[src/rtl/cramer_divider_if.sv]
// Operand and result handshake bundle for cramer_divider.
// All magnitudes are W bits with a separate sign bit (1 = negative).
interface cramer_divider_if #(parameter int W = 8);
  logic         in_valid;
  logic         in_ready;
  logic [W-1:0] det_mag;
  logic         det_sign;
  logic [W-1:0] dx_mag;
  logic         dx_sign;
  logic [W-1:0] dy_mag;
  logic         dy_sign;
  logic         out_valid;
  logic         out_ready;
  logic [W-1:0] x_mag;
  logic         x_sign;
  logic [W-1:0] xr_mag;
  logic         xr_sign;
  logic [W-1:0] y_mag;
  logic         y_sign;
  logic [W-1:0] yr_mag;
  logic         yr_sign;
  logic         div_zero;

  modport master (
    output in_valid, det_mag, det_sign, dx_mag, dx_sign, dy_mag, dy_sign, out_ready,
    input  in_ready, out_valid, x_mag, x_sign, xr_mag, xr_sign,
           y_mag, y_sign, yr_mag, yr_sign, div_zero
  );

  modport slave (
    input  in_valid, det_mag, det_sign, dx_mag, dx_sign, dy_mag, dy_sign, out_ready,
    output in_ready, out_valid, x_mag, x_sign, xr_mag, xr_sign,
           y_mag, y_sign, yr_mag, yr_sign, div_zero
  );
endinterface

[src/rtl/cramer_divider.sv]
// Finishes Cramer's rule for a 2x2 system: x = dx/det then y = dy/det,
// sharing one restoring divider on sign-magnitude operands (truncate toward zero).
module cramer_divider #(
  parameter int W = 8
) (
  input  logic            clk,
  input  logic            rst_n,
  cramer_divider_if.slave io
);

  localparam int CW = (W > 1) ? $clog2(W) : 1;

  typedef enum logic [1:0] {IDLE, DIVX, DIVY, DONE} state_t;

  state_t         state, next_state;
  logic           accept;
  logic           last;
  logic [CW-1:0]  cnt;
  logic [W-1:0]   rem;
  logic [W-1:0]   dvd;
  logic [W-1:0]   det_m;
  logic [W-1:0]   dy_m;
  logic           det_s, dx_s, dy_s;
  logic [W:0]     shifted;
  logic           borrow;
  logic [W-1:0]   rem_next;
  logic [W-1:0]   quo_next;
  logic [W-1:0]   x_m, xr_m, y_m, yr_m;
  logic           x_s, xr_s, y_s, yr_s, dz;

  always_ff @(posedge clk or negedge rst_n) begin
    if (!rst_n) state <= IDLE;
    else        state <= next_state;
  end

  always_comb begin
    next_state = state;
    accept     = 1'b0;
    last       = (cnt == '0);
    case (state)
      IDLE: if (io.in_valid) begin
        accept     = 1'b1;
        next_state = (io.det_mag == '0) ? DONE : DIVX;
      end
      DIVX:    if (last) next_state = DIVY;
      DIVY:    if (last) next_state = DONE;
      DONE:    if (io.out_ready) next_state = IDLE;
      default: next_state = IDLE;
    endcase
  end

  // The dividend register doubles as the quotient register: each step
  // shifts the next dividend bit out of the top and the new quotient bit in.
  always_comb begin
    shifted  = {rem, dvd[W-1]};
    borrow   = (shifted < {1'b0, det_m});
    rem_next = borrow ? shifted[W-1:0] : (shifted[W-1:0] - det_m);
    quo_next = {dvd[W-2:0], ~borrow};
  end

  always_ff @(posedge clk or negedge rst_n) begin
    if (!rst_n) begin
      cnt   <= '0;
      rem   <= '0;
      dvd   <= '0;
      det_m <= '0;
      dy_m  <= '0;
      det_s <= 1'b0;
      dx_s  <= 1'b0;
      dy_s  <= 1'b0;
      x_m   <= '0;
      xr_m  <= '0;
      y_m   <= '0;
      yr_m  <= '0;
      x_s   <= 1'b0;
      xr_s  <= 1'b0;
      y_s   <= 1'b0;
      yr_s  <= 1'b0;
      dz    <= 1'b0;
    end else if (accept) begin
      det_m <= io.det_mag;
      det_s <= io.det_sign;
      dx_s  <= io.dx_sign;
      dy_m  <= io.dy_mag;
      dy_s  <= io.dy_sign;
      dvd   <= io.dx_mag;
      rem   <= '0;
      cnt   <= CW'(W-1);
      dz    <= (io.det_mag == '0);
      if (io.det_mag == '0) begin
        x_m  <= '0;
        xr_m <= '0;
        y_m  <= '0;
        yr_m <= '0;
        x_s  <= 1'b0;
        xr_s <= 1'b0;
        y_s  <= 1'b0;
        yr_s <= 1'b0;
      end
    end else if (state == DIVX || state == DIVY) begin
      if (!last) begin
        dvd <= quo_next;
        rem <= rem_next;
        cnt <= cnt - 1'b1;
      end else if (state == DIVX) begin
        x_m  <= quo_next;
        x_s  <= (|quo_next) & (dx_s ^ det_s);
        xr_m <= rem_next;
        xr_s <= (|rem_next) & dx_s;
        dvd  <= dy_m;
        rem  <= '0;
        cnt  <= CW'(W-1);
      end else begin
        y_m  <= quo_next;
        y_s  <= (|quo_next) & (dy_s ^ det_s);
        yr_m <= rem_next;
        yr_s <= (|rem_next) & dy_s;
      end
    end
  end

  assign io.in_ready  = (state == IDLE);
  assign io.out_valid = (state == DONE);
  assign io.x_mag     = x_m;
  assign io.x_sign    = x_s;
  assign io.xr_mag    = xr_m;
  assign io.xr_sign   = xr_s;
  assign io.y_mag     = y_m;
  assign io.y_sign    = y_s;
  assign io.yr_mag    = yr_m;
  assign io.yr_sign   = yr_s;
  assign io.div_zero  = dz;

endmodule

[src/flat_wrapper.sv]
// flat-port wrapper written by rule: the top's interface ports become plain ports
module cramer_divider_flat 
#(
  parameter int W = 8
)
  (clk, rst_n, io_in_valid, io_det_mag, io_det_sign, io_dx_mag, io_dx_sign, io_dy_mag, io_dy_sign, io_out_ready, io_in_ready, io_out_valid, io_x_mag, io_x_sign, io_xr_mag, io_xr_sign, io_y_mag, io_y_sign, io_yr_mag, io_yr_sign, io_div_zero);
  cramer_divider_if #(.W(W)) io_i ();
  input  logic clk;
  input  logic rst_n;
  input wire logic [$bits(io_i.in_valid)-1:0] io_in_valid;
  input wire logic [$bits(io_i.det_mag)-1:0] io_det_mag;
  input wire logic [$bits(io_i.det_sign)-1:0] io_det_sign;
  input wire logic [$bits(io_i.dx_mag)-1:0] io_dx_mag;
  input wire logic [$bits(io_i.dx_sign)-1:0] io_dx_sign;
  input wire logic [$bits(io_i.dy_mag)-1:0] io_dy_mag;
  input wire logic [$bits(io_i.dy_sign)-1:0] io_dy_sign;
  input wire logic [$bits(io_i.out_ready)-1:0] io_out_ready;
  output wire logic [$bits(io_i.in_ready)-1:0] io_in_ready;
  output wire logic [$bits(io_i.out_valid)-1:0] io_out_valid;
  output wire logic [$bits(io_i.x_mag)-1:0] io_x_mag;
  output wire logic [$bits(io_i.x_sign)-1:0] io_x_sign;
  output wire logic [$bits(io_i.xr_mag)-1:0] io_xr_mag;
  output wire logic [$bits(io_i.xr_sign)-1:0] io_xr_sign;
  output wire logic [$bits(io_i.y_mag)-1:0] io_y_mag;
  output wire logic [$bits(io_i.y_sign)-1:0] io_y_sign;
  output wire logic [$bits(io_i.yr_mag)-1:0] io_yr_mag;
  output wire logic [$bits(io_i.yr_sign)-1:0] io_yr_sign;
  output wire logic [$bits(io_i.div_zero)-1:0] io_div_zero;
  assign io_i.in_valid = io_in_valid;
  assign io_i.det_mag = io_det_mag;
  assign io_i.det_sign = io_det_sign;
  assign io_i.dx_mag = io_dx_mag;
  assign io_i.dx_sign = io_dx_sign;
  assign io_i.dy_mag = io_dy_mag;
  assign io_i.dy_sign = io_dy_sign;
  assign io_i.out_ready = io_out_ready;
  assign io_in_ready = io_i.in_ready;
  assign io_out_valid = io_i.out_valid;
  assign io_x_mag = io_i.x_mag;
  assign io_x_sign = io_i.x_sign;
  assign io_xr_mag = io_i.xr_mag;
  assign io_xr_sign = io_i.xr_sign;
  assign io_y_mag = io_i.y_mag;
  assign io_y_sign = io_i.y_sign;
  assign io_yr_mag = io_i.yr_mag;
  assign io_yr_sign = io_i.yr_sign;
  assign io_div_zero = io_i.div_zero;
  cramer_divider #(.W(W)) u_core (.clk(clk), .rst_n(rst_n), .io(io_i));
endmodule
[config.mk]
export PLATFORM = asap7
export DESIGN_NAME = cramer_divider_flat
export DESIGN_NICKNAME = d
export VERILOG_FILES = /design/src/rtl/cramer_divider_if.sv /design/src/rtl/cramer_divider.sv /design/src/flat_wrapper.sv
export SDC_FILE = /design/constraint.sdc
export NUM_CORES = 1
export LEC_CHECK = 0
export ABC_AREA = 1
export BUFFER_PORTS_ARGS = -buffer_cell BUFx4_ASAP7_75t_R
export CAP_MARGIN = 30
export CORE_MARGIN = 1
export CORE_UTILIZATION = 63
export CORNER = WC
export DETAILED_ROUTE_END_ITERATION = 12
export GPL_TIMING_DRIVEN = 0
export HOLD_SLACK_MARGIN = 12.0
export PLACE_DENSITY = 0.95
export SYNTH_ARGS = -nofsm -noshare
export SYNTH_HDL_FRONTEND = slang
export SYNTH_SLANG_ARGS = --single-unit
[constraint.sdc]
# times in ps, capacitances in fF
create_clock -name clk -period 1140 [get_ports clk]
set_clock_uncertainty 15 [all_clocks]
set_input_delay 228 -clock clk [delete_from_list [all_inputs] [get_ports clk]]
set_output_delay 228 -clock clk [all_outputs]
set_load 2 [all_outputs]
---- Word level (Yosys, flattened, before mapping) ----
Cells that the tools add are included.
word-level totals
  register bits after elaboration ......... 77
  input port bits ......................... 31
  output and inout bits ................... 39
  logic and storage cells ................. 106
cells by class
  $add $sub $neg .......................... 2
  magnitude comparators ................... 1
  equality and inequality tests ........... 10
  mux-type cells .......................... 55
  bitwise operators ....................... 7
  reduce and logical (&&, ||, !) cells .... 13
operators with widths
  cell                 number
  $mux 8               26
  $mux 1               19
  $reduce_or 8->1      2
  $mux 3               4
  $reduce_and 4->1     3
  $mux 2               5
  $lt 9x8->1           1
  $logic_not 8->1      1
  $pmux 2 s4           1
  $sub 8x8->8          1
  $ne 2x1->1 const B   3
  $ne 2x2->1 const B   3
  $reduce_bool 2->1    3
  $and 1x1->1          4
  $eq 2x2->1 const B   2
  $logic_not 3->1      1
  $ne 3x2->1 const B   1
  $sub 3x1->3 const B  1
  $eq 2x1->1 const B   1
  $logic_not 2->1      1
  $reduce_and 2->1     1
  $xor 1x1->1          2
  $logic_or 1x1->1     1
  $not 1->1            1

---- Longest topological paths before layout ----
Gate-level depths: netlist (run 1).
  depth in word-level cells ............... 8
  depth in mapped cells ................... 13
  mapped depth without buffers ............ 13

---- Worst setup path before layout (run 1) ----
OpenSTA, ideal clock, no wires.
  path kind ............................... input to register
  start point ............................. in io_in_valid
  end point ............................... reg u_core.x_m[5], in the netlist u_core.io.x_mag[5]
  library setup time ...................... 34.8 ps
  data arrival time ....................... 520.2 ps
  required time ........................... 1090.2 ps
  setup slack ............................. 570.1 ps
  stages on the path ...................... 8
  buffers on the path ..................... 2
  cells stage by stage .................... INVx1 -> NOR2x1 -> BUFx2 -> INVx1 -> BUFx2 -> NAND2x1 -> NOR2x1 -> AO21x1
on the way
  longest elaborated chain between the ends .. 4
  elaborated cells between the ends (all ways) .. 8
  those cells by class .................... 1 x eq/ne; 3 x mux; 4 x reduce/logical
ends and longest elaborated chain
  what                                                              line                   RTL
  from (decl)                                                       flat_wrapper.sv:10     input wire logic [$bits(io_i.in_valid)-1:0] io_in_valid;
  $mux 1 (*)                                                        cramer_divider.sv:41   IDLE: if (io.in_valid) begin
  $mux 1 (*)                                                        cramer_divider.sv:40   case (state)
  $ne 2x2->1 (no line) / $reduce_bool 2->1 (equally long branches)  --
  $reduce_and 4->1 (no line)                                        --
  to (signal assigned)                                              cramer_divider.sv:106  x_m <= quo_next;
  to (decl)                                                         cramer_divider.sv:28   logic [W-1:0] x_m, xr_m, y_m, yr_m;
Every way passes the cells marked *; elsewhere a longest branch is shown, timed or not.
A chain may end at the register's enable or synchronous reset.

---- Worst setup path in the final report (run 1) ----
  start point ............................. reg u_core.state[1]
  end point ............................... out io_in_ready
on the way
  longest elaborated chain between the ends .. 1
ends and longest elaborated chain
  what                    line                   RTL
  from (decl)             cramer_divider.sv:15   state_t state, next_state;
  from (signal assigned)  cramer_divider.sv:33   else state <= next_state;
  $logic_not 2->1         cramer_divider.sv:122  assign io.in_ready = (state == IDLE);
  to (decl)               flat_wrapper.sv:18     output wire logic [$bits(io_i.in_ready)-1:0] io_in_ready;
No other way between the ends.

==> out/qor.csv, run 1 <==
stage,metric,value,unit
cells_and_area,syn2layout_area_growth,21.8,%
worst_hold_path,hp-start,u_core.io.xr_mag[7],
worst_hold_path,min_path_type,reg2reg,
power,p_per_area,5630,nW/um^2
cells_and_area,antenna_cells,0,
placement,dp_hpwl,983,um
sta,fin_crit,625,ps
cts,insertion_delay,101,ps
detailed_routing,drtPass1Iterations,4,
sta,holdWs,68.5,ps
grt,gr-usage-all-layers,0.106,
floorplan,ios,70,
floorplan,row_count,36,
detailed_routing,antenna_left,0,
synth,synth_compound_area_frac,0.209,
synth,yosys_warnings,1,
floorplan,initial_utilization,0.657,
synth,ys_types,36,
cells_and_area,layout_common_cells,"INVx1, DFFASRHQNx1, TIEHIx1",
placement,dp_cells,696,
worst_setup_path,cp-end-kind,output pin,
synth,synth_flop_cell,DFFASRHQNx1,
floorplan,die_h,12.1,um
cts,h-tree-depth,3,
cells_and_area,nets,667,
cts,clk_pin_slew_worst_paths,62,ps
sta,final_hold_viol_count,0,
synth,synth-simple-area-share,0.194,
worst_setup_path,critical_path_class,reg2out,
cells_and_area,layout.cells.non_filler,712,
sta,slew_headroom,0.158,
sta,worstMarginPinSlew,269,ps
sta,slew_violations,0,
synth,synth.avg_cell_area,0.133,sq um
worst_setup_path,timing.rr.start,u_core.det_m[5],
placement,port_buffers,69,
run,drv_cap,0,
synth,ys_seq_area_frac,0.457,
synth,synth_cells,479,
worst_setup_path,startpoint_type,register,
detailed_routing,drc,0,
grt,grt_max_degree,78,
cells_and_area,utilization,0.801,
synth,synthArstFlopShare,1.00,
sta,fmax,1600,MHz
detailed_routing,wirelength,1230,um
sta,rsz0062_at_grt,no,
sta,period_share,0.548,
status,status,completed,
cts,ctsHoldBuffers,0,
power,p_leak,728,nW
detailed_routing,vias_per_cell,6.54,
cts,numCtsBuffers,9,
floorplan,dieArea,146,sq um
cells_and_area,final_common_cell,INVx1,
sta,setup_viol,0,
grt,first_global_vias,4380,
worst_setup_path,path_cells,NAND2x1 -> INVx1 -> BUFx4,
worst_setup_path,cp-startpoint,u_core.state[1],
worst_setup_path,crit_arrival,382,ps
cts,cts_resized,0,
detailed_routing,wl_per_cell,1.73,um
sta,setup_tns,0,ps
worst_setup_path,cp_data_required_time,897,ps
power,ir_worst_vdd,2.46,mV
worst_setup_path,cp_slowest_cell,DFFASRHQNx1,
floorplan,coreArea,97.1,sq um
worst_setup_path,crit_path_max_incr_delay,129,ps
synth,netlist_area,63.8,sq um
cts,cts_sinks,77,
synth,synthAdderAreaFrac,0.00320,
detailed_routing,drtIter0Drc,92,
cts,cts_root_buffer,BUFx2,
cts,cts_tree,done,
floorplan,die_width,12.1,um
grt,gr-total-overflow,0,
synth,synth_seq_cells,77,
grt,grt_first_pass_wirelength,2040,um
synth,synthXorXnorAreaFrac,0.0279,
cells_and_area,drive_above_1_share,0.244,
synth,synth_comb_area_leader,compound AO/OA/AOI/OAI gates,
cts,cts_setup_buffers,0,
worst_setup_path,path_max_fanout,5,
detailed_routing,num_vias,4656,
cts,cts_buffer_depth,2,
placement,place_congestion,0.573,
[worst paths after layout]
path	to	slack [ps]	depth (start not counted)
max	io_in_ready	515	3
min	u_core.io.xr_mag[7]	69	1
max reg2reg	u_core.io.yr_sign	533	13
min reg2reg	u_core.io.xr_mag[7]	69	1
max in group asynchronous	u_core.rem[0]	876	1
min in group asynchronous	u_core.io.x_mag[1]	157	1
[cells by family after synthesis]
| logic type | Yosys count |
|---|---|
| and+or+nand+nor | 136 |
| buffers and inverters | 129 |
| AOI/OAI and AO/OA | 124 |
| DFF | 77 |
| xor gates and xnor gates | 11 |
| adders and majority gates | 1 |
| other | 1 |
[where the power goes]
group | leakage (nW) | switching, mW | internal [mW]
logic | 531 | 0.151 | 0.128
clock network | 23.0 | 0.0223 | 0.0137
registers | 174 | 0.0192 | 0.103
total | 728 | 0.193 | 0.245
[metrics by stage]
| step | total power, mW | setup slack, ps | instance area [sq um] |
|---|---|---|---|
| 6_report | 0.438 | 515 | 77.8 |
| 5_1_grt | 0.455 | 493 | 77.8 |
| 4_1_cts | 0.438 | 520 | 77.8 |
| 3_5_place_dp | 0.402 | 481 | 76.3 |
| 3_3_place_gp | 0.396 | 489 | 76.3 |
| 2_1_floorplan | 0.348 | 570 | 67.2 |
[synth_stat cells, types with 2 or more instances]
library cell | instances | area (sq um)
INVx1 | 90 | 3.94
DFFASRHQNx1 | 77 | 29.2
AO21x1 | 56 | 4.90
NAND2x1 | 51 | 4.46
NOR2x1 | 51 | 4.46
BUFx2 | 31 | 2.26
AO32x1 | 22 | 2.57
OAI21x1 | 14 | 1.63
AND3x1 | 13 | 1.14
AOI21x1 | 8 | 0.933
AND2x2 | 6 | 0.525
AO22x1 | 5 | 0.656
OA22x2 | 5 | 0.729
XNOR2x2 | 5 | 0.802
XOR2x2 | 5 | 0.802
INVx2 | 4 | 0.233
AOI22x1 | 3 | 0.437
NAND2x2 | 3 | 0.437
OA21x2 | 3 | 0.306
OR3x1 | 3 | 0.262
OR4x1 | 3 | 0.306
AND2x4 | 2 | 0.292
AO221x1 | 2 | 0.292
AOI211x1 | 2 | 0.350
BUFx4f | 2 | 0.233
OA211x2 | 2 | 0.233
OAI22x1 | 2 | 0.292
[state kept, by name, indices dropped and copies added (netlist names)]
signal / flops
u_core.io.y_sign: 1
u_core.dy_s: 1
u_core.io.yr_sign: 1
u_core.rem: 8
u_core.io.yr_mag: 8
u_core.io.x_mag: 8
u_core.dvd: 8
u_core.dx_s: 1
u_core.cnt: 3
u_core.io.xr_mag: 8
u_core.io.div_zero: 1
u_core.dy_m: 8
u_core.det_m: 8
u_core.io.xr_sign: 1
u_core.io.x_sign: 1
u_core.io.y_mag: 8
u_core.det_s: 1
u_core.state: 2
[metal layers]
| layer | track usage | up-vias | part of all wire | wire length (um) |
|---|---|---|---|---|
| M1 | - | 1760 | - | - |
| M2 | 0.240 | 2463 | 0.32 | 394 |
| M3 | 0.216 | 384 | 0.50 | 622 |
| M4 | 0.0320 | 47 | 0.14 | 177 |
| M5 | 0.0317 | 2 | 0.032 | 39 |
| M6 | 0 | 0 | 0 | 0 |
| M7 | 0 | - | 0 | 0 |
[final cells by class]
type,instances,area (sq um)
flip-flops and latches,77,29.2
clock inverters,4,0.365
clock buffers,12,1.11
multi-input cells,272,27.7
plain buffers,34,2.64
fillers,484,19.3
well taps,72,2.10
tie cells,77,3.37
inverters,95,4.24
repair buffers,69,7.04
[worst max-delay path: cells and delay by family, from the launching register on]
| kind | cells | cell delay (ps) |
|---|---|---|
| buf+inv | 2 | 95 |
| simple gates | 1 | 55 |
| flops | 1 | 129 |
Note: power is estimated with default switching activity, not from simulation.
==> inputs of run 2 (changes only) <==
--- a/config.mk
+++ b/config.mk
@@ -9,12 +9,12 @@
 export BUFFER_PORTS_ARGS = -buffer_cell BUFx4_ASAP7_75t_R
 export CAP_MARGIN = 30
 export CORE_MARGIN = 1
-export CORE_UTILIZATION = 63
+export CORE_UTILIZATION = 58
 export CORNER = WC
 export DETAILED_ROUTE_END_ITERATION = 12
 export GPL_TIMING_DRIVEN = 0
 export HOLD_SLACK_MARGIN = 12.0
-export PLACE_DENSITY = 0.95
+export PLACE_DENSITY = 0.89
 export SYNTH_ARGS = -nofsm -noshare
 export SYNTH_HDL_FRONTEND = slang
 export SYNTH_SLANG_ARGS = --single-unit
==> constraint.sdc (replaced) <==
# times in ps, capacitances in fF
create_clock -name clk -period 600 [get_ports clk]
set_clock_uncertainty 15 [all_clocks]
set_input_delay 120 -clock clk [delete_from_list [all_inputs] [get_ports clk]]
set_output_delay 120 -clock clk [all_outputs]
set_load 2 [all_outputs]
==> out/qor.csv, run 2 (same netlist as run 1, synthesis figures left out) <==
stage,metric,value,unit,change
status,status,completed,,
power,p_leak,732,nW,+0.62%
cts,cts_sinks,77,,unchanged
worst_setup_path,cp-end-kind,register,,
worst_setup_path,timing.rr.start,u_core.rem[0],,
cts,cts_tree,done,,
power,pwr-share-clk,0.078,,-0.004
power,p_per_area,10600,nW/um^2,+88%
cells_and_area,multi_input_area,27.8,sq um,+0.42%
grt,grt_max_degree,78,,unchanged
detailed_routing,wirelength,1210,um,-1.9%
placement,dp_hpwl,958,um,-2.6%
detailed_routing,dr_wl_m3,606,um,-2.6%
detailed_routing,vias_per_cell,6.41,,-2.0%
detailed_routing,num_vias,4633,,-0.49%
sta,worstMarginPinSlew,276,ps,+6.49 ps
sta,setup_tns,0,ps,unchanged
grt,grt_use_m3,0.204,,-0.0124
placement,place_congestion,0.552,,-3.7%
cells_and_area,drive_above_1_share,0.250,,+0.00664
cts,insertion_delay,105,ps,+4 ps
cells_and_area,layout_common_cells,"INVx1, DFFASRHQNx1, TIEHIx1",,
floorplan,die_width,12.5,um,+3.5%
run,drv_cap,0,,unchanged
sta,rsz0062_at_grt,no,,
sta,worst_slack,31.7,ps,-484 ps
worst_setup_path,cp_data_required_time,663,ps,-234 ps
worst_setup_path,critical_path_class,reg2reg,,
sta,setup_viol,0,,unchanged
sta,fin_crit,568,ps,
grt,grt_first_pass_wirelength,1960,um,-3.9%
grt,gr-total-overflow,0,,unchanged
grt,first_global_vias,4369,,-0.25%
detailed_routing,wl_per_cell,1.67,um,-3.4%
power,pwr-share-comb,0.648,,+0.009
detailed_routing,drc,0,,unchanged
grt,use_m2,0.221,,-0.0188
cells_and_area,final_common_cell,INVx1,,
floorplan,die_h,12.5,um,+3.5%
cells_and_area,regArea,29.2,sq um,unchanged
worst_setup_path,crit_arrival,631,ps,+249 ps
cts,clk_pin_slew_worst_paths,60,ps,-2 ps
placement,port_buffers,69,,unchanged
grt,gr-usage-all-layers,0.0983,,-0.00748
placement,place_worst_setup_slack,11.5,ps,-470 ps
sta,slew_headroom,0.138,,-0.0203
detailed_routing,wirelength_m2,387,um,-1.8%
detailed_routing,drtPass1Iterations,4,,unchanged
cts,numCtsBuffers,9,,unchanged
worst_hold_path,min_path_type,in2reg,,
detailed_routing,antenna_left,0,,unchanged
worst_setup_path,startpoint_type,register,,
cells_and_area,final.fill_count,549,,+13%
cells_and_area,nets,674,,+1.0%
worst_setup_path,cp-startpoint,u_core.rem[0],,
floorplan,ios,70,,unchanged
cells_and_area,antenna_cells,0,,unchanged
grt,use_m4,0.0332,,+0.00121
worst_setup_path,path_max_fanout,10,,+5
floorplan,initial_utilization,0.597,,-0.0604
power,ir_worst_vdd,4.46,mV,+81%
cts,ctsHoldBuffers,0,,unchanged
power,internal-power,0.465,mW,+90%
cts,h-tree-depth,3,,unchanged
worst_setup_path,r2r-end,u_core.io.xr_sign,,
detailed_routing,drtIter0Drc,112,,+22%
worst_hold_path,hold_path_depth,2,,+1
grt,grt.busiest_layer,M2,,
worst_hold_path,hp-start,io_dy_mag[3],,
power,power_switching,0.368,mW,+91%
worst_setup_path,r2r_setup_slack,32,ps,-501 ps
sta,fmax,1760,MHz,
cts,cts_root_buffer,BUFx2,,
detailed_routing,m4_length,181,um,+2.3%
sta,slew_violations,0,,unchanged
cts,cts_buffer_depth,2,,unchanged
power,pwr-share-seq,0.274,,-0.005
worst_setup_path,r2r_cells,12,,-1
floorplan,row_count,38,,+5.6%
sta,period_share,0.947,,
floorplan,coreArea,107,sq um,+10%
power,p_sw_frac,0.441,,+0.00179
sta,final_hold_viol_count,0,,unchanged
worst_hold_path,holdPathEnd,u_core.dy_m[3],,
floorplan,dieArea,156,sq um,+7.2%
cells_and_area,syn2layout_area_growth,23.1,%,
run 2: power groups by stage:
stage / registers (mW) / logic (mW) / clock network, mW
floorplan: 0.231 / 0.430 / 0
global route: 0.233 / 0.566 / 0.0699
CTS: 0.231 / 0.529 / 0.0656
global placement: 0.234 / 0.519 / 0
finish: 0.229 / 0.540 / 0.0651
detailed placement: 0.235 / 0.528 / 0
run 2: critical path: stages, from the launching register on:
cell and delay [ps]:
DFFASRHQNx1 135, INVx1 58, AOI22x1 26, AOI21x1 44
AOI21x1 31, OAI21x1 33, BUFx6f 45, NAND2x1 18
NAND2x1 36, NOR2x1 29, NAND2x1 26, NOR2x1 25
OAI21x1 20
run 2: worst max path at each step:
stage	end	slack, ps	cells past startpoint
2_1_floorplan	u_core.io.xr_sign	60	13
3_3_place_gp	u_core.io.yr_sign	21	13
3_5_place_dp	u_core.io.xr_sign	12	13
4_1_cts	u_core.io.xr_sign	4	13
5_1_grt	u_core.io.xr_sign	2	12
6_report	u_core.io.xr_sign	32	12
run 2: final cells by class:
cell class / count / share of cell area
plain buffers: 34 / 0.0336
clock buffers: 10 / 0.0106
clock inverters: 6 / 0.00965
inverters: 95 / 0.0540
multi-input cells: 273 / 0.354
flip-flops and latches: 77 / 0.371
well taps: 76 / 0.0282
tie cells: 77 / 0.0429
repair buffers: 75 / 0.0954
run 2: repair_timing:
item	4_1_cts	5_1_grt
endpoints found under the setup margin	0	2
setup buffers	0	6
resized for setup	0	0
run 2: routing by layer:
layer,part of all wire,vias up
M7,0,-
M6,0,0
M5,0.029,0
M4,0.15,42
M3,0.50,332
M2,0.32,2483
M1,-,1776
run 2: stage by stage:
stage	area (sq um)	cells	power [mW]	util	hold slack, ps
finish	78.6	723	0.834	0.735	34.3
CTS	78.0	716	0.826	0.729	31.9
global route	78.6	723	0.869	0.735	22.2
detailed placement	76.4	700	0.763	0.715	69.5
global placement	76.4	700	0.752	0.715	69.7
floorplan	67.2	555	0.661	-	64.9
==> inputs of run 3 (changes only) <==
--- a/config.mk
+++ b/config.mk
@@ -9,12 +9,12 @@
 export BUFFER_PORTS_ARGS = -buffer_cell BUFx4_ASAP7_75t_R
 export CAP_MARGIN = 30
 export CORE_MARGIN = 1
-export CORE_UTILIZATION = 58
+export CORE_UTILIZATION = 30
 export CORNER = WC
 export DETAILED_ROUTE_END_ITERATION = 12
 export GPL_TIMING_DRIVEN = 0
 export HOLD_SLACK_MARGIN = 12.0
-export PLACE_DENSITY = 0.89
+export PLACE_DENSITY = 0.56
 export SYNTH_ARGS = -nofsm -noshare
 export SYNTH_HDL_FRONTEND = slang
 export SYNTH_SLANG_ARGS = --single-unit
==> constraint.sdc (replaced) <==
# times in ps, capacitances in fF
create_clock -name clk -period 600 [get_ports clk]
set_clock_uncertainty 15 [all_clocks]
set_input_delay 30 -clock clk [delete_from_list [all_inputs] [get_ports clk]]
set_output_delay 30 -clock clk [all_outputs]
set_load 2 [all_outputs]
==> out/qor.csv, run 3 (same netlist as run 1, synthesis figures left out) <==
stage,metric,value,unit,change
placement,place_congestion,0.545,,-1.3%
grt,use_m2,0.149,,-0.0720
cts,cts_root_buffer,BUFx4,,
grt,gr-total-overflow,0,,unchanged
power,ir_worst_vdd,2.52,mV,-43%
placement,dp_hpwl,1080,um,+13%
worst_setup_path,crit_arrival,625,ps,-6 ps
cells_and_area,fin_area,85.1,sq um,+8.4%
detailed_routing,wirelength,1430,um,+18%
sta,slew_violations,0,,unchanged
worst_hold_path,hp-start,io_in_valid,,
run,drv_cap,0,,unchanged
cts,cts_sinks,77,,unchanged
floorplan,ios,70,,unchanged
power,power_switching,0.372,mW,+1.1%
cells_and_area,syn2layout_area_growth,33.4,%,
sta,slew_headroom,0.500,,+0.362
worst_setup_path,cp-end-kind,register,,
grt,use_m4,0.0203,,-0.0130
power,pwr-share-clk,0.097,,+0.019
worst_setup_path,path_max_fanout,4,,-6
power,internal-power,0.508,mW,+9.2%
worst_setup_path,r2r-end,u_core.io.xr_sign,,
worst_setup_path,cp_data_required_time,650,ps,-13 ps
cts,insertion_delay,93,ps,-12 ps
cells_and_area,layout.cells.non_filler,824,,+14%
placement,port_buffers,69,,unchanged
grt,grt_first_pass_wirelength,2270,um,+16%
detailed_routing,wl_per_cell,1.73,um,+3.5%
detailed_routing,drtIter0Drc,186,,+66%
power,power,0.881,mW,+5.7%
grt,grt.busiest_layer,M2,,
floorplan,row_count,53,,+39%
floorplan,die_width,16.6,um,+33%
worst_setup_path,crit_path_max_incr_delay,115,ps,-20 ps
detailed_routing,drtPass1Iterations,4,,unchanged
sta,period_share,0.959,,+0.0115
floorplan,die_h,16.6,um,+33%
placement,dp_cells,730,,+4.3%
status,status,completed,,
cells_and_area,final.fill_count,1061,,+93%
sta,rsz0062_at_grt,no,,
placement,place_area,77.3,sq um,+1.1%
worst_setup_path,timing.rr.start,u_core.det_m[0],,
cells_and_area,layout_common_cells,"BUFx2, INVx1, BUFx4",,
power,p_per_area,10400,nW/um^2,-2.5%
sta,worstMarginPinSlew,160,ps,-116 ps
power,p_leak,822,nW,+12%
sta,final_hold_viol_count,0,,unchanged
worst_setup_path,r2r_cells,13,,+1
power,p_sw_frac,0.422,,-0.0190
worst_setup_path,startpoint_type,register,,
cells_and_area,antenna_cells,0,,unchanged
grt,grt_max_degree,70,,-10%
detailed_routing,vias_per_cell,5.90,,-8.0%
worst_setup_path,cp_slowest_cell,DFFASRHQNx1,,
cts,cts_tree,done,,
power,pwr-share-seq,0.261,,-0.013
worst_setup_path,crit_top_cell,NAND2x1,,
worst_hold_path,hold_path_depth,5,,+3
cts,clk_pin_slew_worst_paths,36,ps,-24 ps
worst_setup_path,r2r_setup_slack,25,ps,-7 ps
floorplan,coreArea,208,sq um,+94%
worst_setup_path,critical_path_class,reg2reg,,
floorplan,dieArea,275,sq um,+76%
worst_setup_path,path_cells,INVx1 -> NAND2x1 -> INVx1 -> FAx1 -> NAND3x1 -> NAND2x1 -> XOR2x2 -> NAND2x1 -> NAND2x1 -> NOR2x1 -> NAND2x1 -> NOR2x1 -> OAI21x1,,
power,pwr-share-comb,0.642,,-0.006
detailed_routing,num_vias,4859,,+4.9%
floorplan,initial_utilization,0.307,,-0.290
cts,numCtsBuffers,9,,unchanged
worst_hold_path,min_path_type,in2reg,,
cts,cts_buffer_depth,2,,unchanged
cells_and_area,nets,745,,+11%
worst_hold_path,holdPathEnd,u_core.state[1],,
sta,fin_crit,575,ps,+6.88 ps
cells_and_area,final_common_cell,BUFx2,,
cells_and_area,drive_above_1_share,0.326,,+0.0755
grt,first_global_vias,4725,,+8.1%
grt,gr-usage-all-layers,0.0641,,-0.0342
sta,setup_viol,0,,unchanged
sta,fmax,1740,MHz,-1.2%
grt,grt_use_m3,0.126,,-0.0774
detailed_routing,drc,0,,unchanged
cts,h-tree-depth,3,,unchanged
detailed_routing,antenna_left,0,,unchanged
run 3: changes by cell type in the layout (fill, tap and decap cells not counted), moves of 3 or more:
cell	delta
BUFx2	+62
BUFx4	+9
BUFx10	+3
INVx3	-3
run 3: power groups by stage:
stage          clock (mW)  combinational [mW]  sequential [mW]
2_1_floorplan           0               0.430            0.231
5_1_grt            0.0915               0.596            0.233
3_3_place_gp            0               0.530            0.235
4_1_cts            0.0874               0.563            0.232
6_report           0.0857               0.566            0.230
3_5_place_dp            0               0.535            0.236
run 3: metal layers:
metal  up-vias  share of wire  wire length, um
M1        1916              -                -
M2        2668           0.42              596
M3         243           0.47              675
M4          32          0.085              121
M5           0          0.024               34
M6           0              0                0
M7           -              0                0
run 3: layout make-up:
cell class / count / area (sq um) / share of cell area
Tap cell: 106 / 3.09 / 0.0363
Buffer: 34 / 2.64 / 0.0310
Sequential cell: 77 / 29.2 / 0.343
Clock inverter: 1 / 0.102 / 0.00120
Clock buffer: 15 / 1.85 / 0.0218
Multi-Input combinational cell: 272 / 27.7 / 0.326
Inverter: 95 / 4.24 / 0.0498
Timing Repair Buffer: 147 / 12.9 / 0.152
Tie cell: 77 / 3.37 / 0.0396
run 3: per-stage QoR:
stage | worst slack [ps] | TNS, ps | utilization | hold WS [ps]
floorplan | 59.9 | 0 | - | -13.2
global placement | 8.16 | 0 | 0.372 | 63.2
detailed placement | -2.55 | -4.86 | 0.372 | 63.6
CTS | 16.6 | 0 | 0.408 | 12.1
global route | 4.77 | 0 | 0.410 | 14.6
finish | 24.9 | 0 | 0.410 | 20.6
run 3: how the worst max path moves through the flow:
stage / startpoint / end / slack [ps] / depth (start not counted)
6_report: u_core.det_m[0] / u_core.io.xr_sign / 25 / 13
3_5_place_dp: u_core.det_m[5] / u_core.io.yr_sign / -3 / 13
5_1_grt: u_core.det_m[0] / u_core.io.xr_sign / 5 / 13
2_1_floorplan: u_core.det_m[5] / u_core.io.xr_sign / 60 / 13
4_1_cts: u_core.det_m[5] / u_core.io.yr_sign / 17 / 13
3_3_place_gp: u_core.det_m[5] / u_core.io.yr_sign / 8 / 13
run 3: worst max-delay path: cells and delay by family (launching register included):
kind,cells,cell delay [ps]
adders and majority gates,1,42
xor gates and xnor gates,1,52
and+or+nand+nor,8,239
DFF,1,115
AOI/OAI and AO/OA,1,20
buffers and inverters,2,62
run 3: timing repair:
item,in CTS,in global routing
hold buffers,71,2
pin swaps,0,1
setup endpoints to repair,2,2
setup buffers,2,3
endpoints found under the hold margin,107,2
